<file path="src/rtl/alu_seq.sv">
// alu_seq - registered, width-parametrised ALU with a Start/Busy/Done handshake.
//
// Single-cycle ops (AND, NOR, OR, XOR, ADD/SUB, SLT, SHIFT) are computed and
// registered at the edge that accepts Start. MUL (op 110, when MUL_EN=1) runs
// a shift-add multiplier for WIDTH cycles. REZ and the flags hold between
// Done pulses.
//
// Parameters:
//   WIDTH    operand/result width (>=4, power of two)
//   MUL_EN   1 = multiplier built; 0 = op 110 completes in one cycle, REZ=0
// Ports:
//   Clock    rising-edge clock
//   Reset    synchronous, active-high reset
//   Start    issue request, sampled only when Busy=0
//   A, B     operands
//   ALUCtrl  operation select
//   BNegate  ADD->SUB, SHIFT left->right
//   REZ      registered result
//   Zero     REZ==0
//   Overflow signed add/sub overflow, or MUL high half nonzero
//   CarryOut adder carry out (op 100 only)
//   Busy     multi-cycle op in progress
//   Done     one-cycle pulse when REZ and the flags update
module alu_seq #(
    parameter int unsigned WIDTH  = 16,
    parameter bit          MUL_EN = 1'b1
) (
    input  logic             Clock,
    input  logic             Reset,
    input  logic             Start,
    input  logic [WIDTH-1:0] A,
    input  logic [WIDTH-1:0] B,
    input  logic [2:0]       ALUCtrl,
    input  logic             BNegate,
    output logic [WIDTH-1:0] REZ,
    output logic             Zero,
    output logic             Overflow,
    output logic             CarryOut,
    output logic             Busy,
    output logic             Done
);

    localparam int unsigned SW = $clog2(WIDTH);
    localparam logic [SW-1:0] CNT_LAST = SW'(WIDTH - 1);

    typedef enum logic {
        S_IDLE,
        S_MUL
    } state_t;

    state_t state;

    // Multiplier datapath
    logic [2*WIDTH-1:0] mcand;
    logic [WIDTH-1:0]   mplier;
    logic [2*WIDTH-1:0] acc;
    logic [SW-1:0]      cnt;
    logic [2*WIDTH-1:0] acc_next;

    // Single-cycle datapath
    logic [WIDTH-1:0] b_eff;
    logic [WIDTH:0]   add_full;
    logic [WIDTH-1:0] sub_w;
    logic             add_ovf;
    logic             sub_ovf;
    logic [SW-1:0]    shamt;
    logic [WIDTH-1:0] nxt_rez;
    logic             nxt_c;
    logic             nxt_v;

    always_comb begin
        b_eff    = BNegate ? ~B : B;
        add_full = {1'b0, A} + {1'b0, b_eff} + {{WIDTH{1'b0}}, BNegate};
        // Overflow when the operand signs (after inversion) agree but the result sign differs
        add_ovf  = (A[WIDTH-1] == b_eff[WIDTH-1]) && (add_full[WIDTH-1] != A[WIDTH-1]);
        // SLT always subtracts, independent of BNegate
        sub_w    = A + ~B + {{(WIDTH-1){1'b0}}, 1'b1};
        sub_ovf  = (A[WIDTH-1] != B[WIDTH-1]) && (sub_w[WIDTH-1] != A[WIDTH-1]);
        shamt    = B[SW-1:0];

        nxt_rez = '0;
        nxt_c   = 1'b0;
        nxt_v   = 1'b0;
        case (ALUCtrl)
            3'b000: nxt_rez = A & B;
            3'b001: nxt_rez = ~(A | B);
            3'b010: nxt_rez = A | B;
            3'b011: nxt_rez = A ^ B;
            3'b100: begin
                nxt_rez = add_full[WIDTH-1:0];
                nxt_c   = add_full[WIDTH];
                nxt_v   = add_ovf;
            end
            3'b101: nxt_rez = {{(WIDTH-1){1'b0}}, sub_w[WIDTH-1] ^ sub_ovf};
            3'b110: nxt_rez = '0;  // reached only when the multiplier is not built
            3'b111: nxt_rez = BNegate ? (A >> shamt) : (A << shamt);
            default: nxt_rez = '0;
        endcase
    end

    always_comb begin
        acc_next = acc + (mplier[0] ? mcand : '0);
    end

    always_ff @(posedge Clock) begin
        if (Reset) begin
            state    <= S_IDLE;
            REZ      <= '0;
            Zero     <= 1'b1;
            Overflow <= 1'b0;
            CarryOut <= 1'b0;
            Busy     <= 1'b0;
            Done     <= 1'b0;
            mcand    <= '0;
            mplier   <= '0;
            acc      <= '0;
            cnt      <= '0;
        end else begin
            case (state)
                S_IDLE: begin
                    Done <= 1'b0;
                    if (Start) begin
                        if (MUL_EN && (ALUCtrl == 3'b110)) begin
                            mcand  <= {{WIDTH{1'b0}}, A};
                            mplier <= B;
                            acc    <= '0;
                            cnt    <= '0;
                            Busy   <= 1'b1;
                            state  <= S_MUL;
                        end else begin
                            REZ      <= nxt_rez;
                            Zero     <= (nxt_rez == '0);
                            CarryOut <= nxt_c;
                            Overflow <= nxt_v;
                            Done     <= 1'b1;
                        end
                    end
                end
                S_MUL: begin
                    acc    <= acc_next;
                    mcand  <= mcand << 1;
                    mplier <= mplier >> 1;
                    cnt    <= cnt + 1'b1;
                    if (cnt == CNT_LAST) begin
                        // acc_next already holds the full product at the last iteration
                        REZ      <= acc_next[WIDTH-1:0];
                        Zero     <= (acc_next[WIDTH-1:0] == '0);
                        Overflow <= |acc_next[2*WIDTH-1:WIDTH];
                        CarryOut <= 1'b0;
                        Done     <= 1'b1;
                        Busy     <= 1'b0;
                        cnt      <= '0;
                        state    <= S_IDLE;
                    end
                end
                default: state <= S_IDLE;
            endcase
        end
    end

endmodule

</file>
<file path="config.mk">
export PLATFORM = ihp-sg13g2
export DESIGN_NAME = alu_seq
export DESIGN_NICKNAME = d
export VERILOG_FILES = /design/src/rtl/alu_seq.sv
export SDC_FILE = /design/constraint.sdc
export NUM_CORES = 1
export LEC_CHECK = 0
export ABC_AREA = 1
export BUFFER_PORTS_ARGS = -buffer_cell sg13g2_buf_1
export CAP_MARGIN = 20
export CORE_MARGIN = 25
export CORE_UTILIZATION = 60
export CTS_CLUSTER_SIZE = 5
export DETAILED_ROUTE_END_ITERATION = 8
export MAX_ROUTING_LAYER = Metal4
export PLACE_DENSITY = 0.8
export RECOVER_POWER = 100
export SLEW_MARGIN = 20
export SYNTH_ARGS = -nofsm -noshare
export SYNTH_HDL_FRONTEND = slang
export SYNTH_SLANG_ARGS = --single-unit
</file>
<file path="constraint.sdc">
create_clock -name Clock -period 3.56 [get_ports Clock]
set_input_delay 0.712 -clock Clock [delete_from_list [all_inputs] [get_ports Clock]]
set_output_delay 0.712 -clock Clock [all_outputs]
set_load 0.1 [all_outputs]
</file>
==> results of run 1 <==
[report_power, final]
part / internal (mW) / switching [mW]
Combinational: 0.138 / 0.362
Sequential: 1.65 / 0.0144
Clock: 0.678 / 0.352
[tightest hold or removal path, cell delays in order (launching register included)]
cell and delay (ns):
dfrbpq_1 0.18, nand2_1 0.04, a21oi_1 0.05
[metal layers]
layer,up-vias,routed length (microns)
Metal5,-,0
Metal4,0,2220
Metal3,402,17800
Metal2,4596,19400
Metal1,5093,-
[cell usage in the layout (no fill, tap or decap), types with 7 or more instances in the layout]
master    count
nor2b_1      27
xnor2_1      25
nand2b_1     38
xor2_1       25
nand4_1      11
nand2_1     265
o21ai_1     109
a221oi_1     18
and2_1        9
inv_1       151
nand2_2      34
a21oi_1     167
buf_2         7
dfrbpq_1    105
tiehi       106
nor3_1       35
a22oi_1      47
nand3_1      85
nor2_1      155
buf_1       167
buf_16       16
[kinds of logic after synthesis]
logic type	synth area share, %
other cells	0.0431
simple gates	33.1
mux	0.539
compound gates	19.9
xor+xnor	4.31
buf+inv	11.2
flops	30.9
[final timing paths]
| path | start | to | cells after the start |
|---|---|---|---|
| setup reg to reg | mplier[0] | Overflow | 35 |
| hold / removal | acc[28] | acc[28] | 2 |
| setup / recovery | B[0] | Zero | 28 |
| hold reg to reg | acc[28] | acc[28] | 2 |
[synth_stat cells]
cell      count  area share, %
a21oi_2       2           0.17
tiehi         1          0.043
o21ai_1     109            5.9
a21o_1        3           0.23
xnor2_1      25            2.2
nor2_1      155            6.7
nor4_1        3           0.19
nand3_1      85            4.6
or3_1         1          0.075
and2_1        8           0.43
or4_1         2           0.17
nand2b_1     38            2.0
a22oi_1      47            3.0
dfrbpq_1    106             31
nor2b_2       1          0.075
inv_2         6           0.26
nor2_2        1          0.065
and2_2        1          0.065
nor2b_1      27            1.5
or2_2         2           0.13
or2_1         1          0.054
a221oi_1     18            1.6
nand3b_1      3           0.23
and3_1        6           0.45
nor3_1       35            1.9
inv_1       145            4.7
a21oi_1     168            9.1
buf_4         8           0.69
buf_8        16            2.2
buf_16        1           0.27
nand4_1      11           0.71
mux2_1        5           0.54
nand2_1     257             11
buf_2         2           0.11
nand2_2      42            2.7
xor2_1       25            2.2
buf_1        68            2.9
[sequential cells by signal (all words and copies together) (netlist names)]
signal / cells
REZ: 16
state: 1
acc: 32
Busy: 1
cnt: 4
Done: 1
Zero: 1
CarryOut: 1
mplier: 16
Overflow: 1
mcand: 32
[final cells by class]
class	count	area, sq um	area share (%)
Clock buffer	17	749	4.03
Clock inverter	6	32.7	0.176
Inverter	151	833	4.48
Multi-Input combinational cell	1081	9720	52.3
Sequential cell	106	5190	28.0
Tie cell	106	769	4.14
Timing Repair Buffer	175	1290	6.94
[what timing repair did]
| action | 4_1_cts | 5_1_grt |
|---|---|---|
| resized for setup | 0 | 5 |
| setup buffers | 0 | 3 |
| setup endpoints to repair | 0 | 3 |
[per-stage QoR]
| step | hold WS (ns) | utilization, % | instance area, sq um |
|---|---|---|---|
| finish | 0.303 | 68.6 | 18600 |
| global placement | 0.294 | 65.8 | 17800 |
| CTS | 0.306 | 68.7 | 18600 |
| detailed placement | 0.296 | 65.8 | 17800 |
| global route | 0.323 | 68.6 | 18600 |
| floorplan | 0.282 | - | 17600 |
==> impl_metrics.ini, run 1 <==
[global_route]
grt_use_total_pct = 15.1
grt_max_degree = 17
gr-usage-metal3_pct = 18.0
grt_use_metal4_pct = 0.202
globalRouteOverflowTotal = 0
grt_pass1_wl_microns = 61900
top_usage_layer = Metal2
grt_util_metal2_pct = 26.4
grt_pass1_vias = 9710
antenna_found_initial = 0

[timing]
max_freq_mhz = 314
hold_violations = 0
finalMaxSlewViolations = 0
post-route-period-util_pct = 89.6
tns_ns = 0
finClkSkew_ns = 0.0137
worst_slack_ns = 0.372
setup_viol = 0
drv_fanout = 1
rsz0062_at_grt = false
slew_headroom_pct = 79.7
period_minus_slack_ns = 3.19
tightest_slew_ns = 0.510

[placed_design]
portBuffers = 59
dp_cells = 1616
place.gp.congestion = 0.645
hpwl_microns = 32400
dp_slack_ns = 0.125

[final_layout]
n_fill_cell = 1473
syn2layout_area_growth_pct = 10.5
final_cell_count_no_fill = 1642
diodes = 0
nets = 1677
final_layout_size_suffix_gt1_share_pct = 4.45

[worst_setup_path]
worstPathRequired_ns = 3.72
path_buf_inv = 3
cp_data_arrival_time_ns = 3.35
criticalPathCategory = input port to register
critical-path-slowest-cell = or4_1
crit_path_max_incr_delay_ns = 0.24
startpoint_type = input port
cp_max_fo = 7
r2r_setup_slack_ns = 0.44
endpoint_kind = register
path_delay_family = simple AND/OR/NAND/NOR gates

[clocking]
clockRootBuffer = buf_8
clkTransAtPathRegs_ns = 0.03
ctsHoldBuffers = 0
cts_max_path_buffers = 2
cts_max_level = 4
cts_tree = built
clk_latency_ns = 0.31
numCtsBuffers = 17
clock_sinks = 106

[yosys]
syn_area_per_cell_sq_um = 11.7
synth.distinct_cells = 37
yosys_warnings = 1
syn_area_sq_um = 16800
synth_cells = 1434
ys_seq_area_share_pct = 30.9
synth_seq_cells = 106

[routing]
totalWireLength_microns = 39500
dr_total_vias = 10100
vias_per_cell = 6.15
drt_iter0_markers = 672
antenna_left = 0
first_pass_iters = 5
wire_per_inst_microns = 24.0
drc = 0

[floorplan]
die_h_microns = 217
rows = 43
die_x_microns = 217
io_pins = 60
n_tap_cell = 0
core_sq_um = 27100
die_area_sq_um = 47300
initial_utilization_pct = 62.1

[run_status]
failed_checks = max-fanout violations
outcome = finished with violations

[min_path]
hold_class = register to register

[job]
maxCapViolCount = 0

[power]
p_leak_nw = 600
vdd_drop_max_mv = 3.73
pwr_density_cell_nw_per_um2 = 172
total_power_mw = 3.19
No activity file was read; power rests on OpenSTA's default activity.
==> run 2: changes to the inputs <==
==> constraint.sdc (replaced) <==
create_clock -name Clock -period 3.7 [get_ports Clock]
set_input_delay 0.74 -clock Clock [delete_from_list [all_inputs] [get_ports Clock]]
set_output_delay 0.74 -clock Clock [all_outputs]
set_load 0.1 [all_outputs]
==> run 2 against run 1 <==
Net effect: the run still ends with max-fanout violations unresolved; critical endpoint is now REZ[15]; critical path depth shrank 1; utilization shrank 0.40 points; first-iteration DRC count grew 40%; clock power is essentially flat; clock skew shrank 0.0083 ns; largest cell class unchanged; sequential share of layout area grew 0.15 points; cell count shrank 0.49%; non-clock buffer count shrank 8; routed wire length grew 0.56%; worst setup slack lost 0.064 ns; die area is the same; hold slack gained 0.0023 ns.
==> impl_metrics.ini, run 2 (same netlist as run 1, synthesis figures left out) <==
[run_status]
outcome = finished with violations
failed_checks = max-fanout violations

[clocking]
clkTransAtPathRegs_ns = 0.03
ctsHoldBuffers = 0
cts_resized = 0
clockRootBuffer = buf_8
postCtsSetupBuffers = 0
clock_sinks = 106
numCtsBuffers = 17
cts_max_level = 4
cts_tree = built
clk_latency_ns = 0.30
cts_max_path_buffers = 2

[floorplan]
die_h_microns = 217
core_sq_um = 27100
rows = 43
die_x_microns = 217
die_area_sq_um = 47300
n_tap_cell = 0
io_pins = 60
initial_utilization_pct = 62.1

[min_path]
hold_class = register to register

[routing]
first_pass_iters = 6
totalWireLength_microns = 39700
vias_per_cell = 6.18
dr_total_vias = 10100
wl_metal2_microns = 19200
drc = 0
route.metal3.wl_microns = 18100
drt_iter0_markers = 943
antenna_left = 0
route.metal4.wl_microns = 2480
wire_per_inst_microns = 24.3

[global_route]
grt_pass1_wl_microns = 62300
grt_use_total_pct = 15.4
grt_pass1_vias = 9679
antenna_found_initial = 0
grt_max_degree = 17
globalRouteOverflowTotal = 0

[final_layout]
multi_input_area_sq_um = 9690
fin_area_sq_um = 18500
ff_latch_area_sq_um = 5190
final_layout_size_suffix_gt1_share_pct = 3.55
n_fill_cell = 1478
final_common_cell = nand2_1
reg_top3 = acc x32, mcand x32
diodes = 0
syn2layout_area_growth_pct = 9.81
nets = 1669
layout_common_cells = 271 x nand2_1, 169 x a21oi_1, 166 x buf_1

[power]
p_leak_nw = 603
vdd_drop_max_mv = 5.36
total_power_mw = 3.08
pwr_density_cell_nw_per_um2 = 167

[timing]
post-route-period-util_pct = 91.7
finalMaxSlewViolations = 0
drv_fanout = 1
finClkSkew_ns = 0.00540
max_freq_mhz = 295
worst_slack_ns = 0.307
tightest_slew_ns = 0.550
slew_headroom_pct = 78.1
tns_ns = 0
rsz0062_at_grt = false
setup_viol = 0
hold_violations = 0
period_minus_slack_ns = 3.39

[placed_design]
hpwl_microns = 32500
portBuffers = 59
place.gp.congestion = 0.648
dpl_cell_area_sq_um = 17800
dp_slack_ns = 0.169

[job]
maxCapViolCount = 0

[worst_setup_path]
endpoint_kind = register
criticalPathCategory = input port to register
startpoint_type = input port
cp_max_fo = 8
cp_data_arrival_time_ns = 3.57
worstPathRequired_ns = 3.88
run 2: changes by cell type in the layout (fill, tap and decap cells not counted):
cell / change
and2_1: -1
a21oi_1: +2
dfrbpq_2: -1
and2_2: +1
nand2_1: +6
buf_2: -6
nand2_2: -6
dfrbpq_1: +1
buf_4: -1
buf_1: -1
a21oi_2: -2
run 2: worst max-delay path: stages:
cell and delay [ns]:
buf_1 0.18, buf_1 0.23, nor2_1 0.11, nor2_1 0.14, xnor2_1 0.15, nand2_2 0.08
o21ai_1 0.08, a21oi_1 0.16, a21oi_1 0.15, nand2_1 0.07, and2_2 0.10, a21oi_2 0.07
nand2_1 0.06, and2_1 0.10, nand2_2 0.04, nand2_2 0.07, o21ai_1 0.13, nand3_1 0.12
nand3b_1 0.08, nand3_1 0.13, nand2_1 0.08, xor2_1 0.07, o21ai_1 0.15, nand2_1 0.10
a21oi_1 0.08, a21oi_1 0.04, nor2_1 0.05
run 2: area by class of cell:
cell class | instances | share of cell area, %
clock buffers | 17 | 4.06
flip-flops and latches | 106 | 28.1
tie cells | 106 | 4.16
repair buffers | 167 | 6.57
multi-input cells | 1081 | 52.4
clock inverters | 6 | 0.177
inverters | 151 | 4.51
run 2: layer usage:
layer / vias up / track usage (%) / share of wire, %
Metal1: 5093 / - / -
Metal2: 4592 / 26.9 / 48
Metal3: 419 / 18.0 / 45
Metal4: 0 / 0.422 / 6.2
Metal5: - / - / 0
run 2: report_power, final:
part / total (mW) / switching, mW / internal (mW)
Clock: 1.00 / 0.347 / 0.653
Sequential: 1.60 / 0.0129 / 1.59
Combinational: 0.480 / 0.349 / 0.131
Total: 3.08 / 0.709 / 2.37
run 2: metrics by stage:
step	util, %	hold WS [ns]	instances
5_1_grt	68.2	0.322	1634
6_report	68.2	0.305	1634
2_1_floorplan	-	0.282	1539
3_5_place_dp	65.6	0.297	1611
3_3_place_gp	65.6	0.292	1611
4_1_cts	68.5	0.306	1634
run 2: path summary, 6_finish.rpt:
kind | slack [ns] | from | end | depth (start not counted)
max | 0.31 | BNegate | REZ[15] | 27
min | 0.30 | Done | Done | 2
max reg2reg | 0.41 | mplier[0] | Overflow | 34
min reg2reg | 0.30 | Done | Done | 2
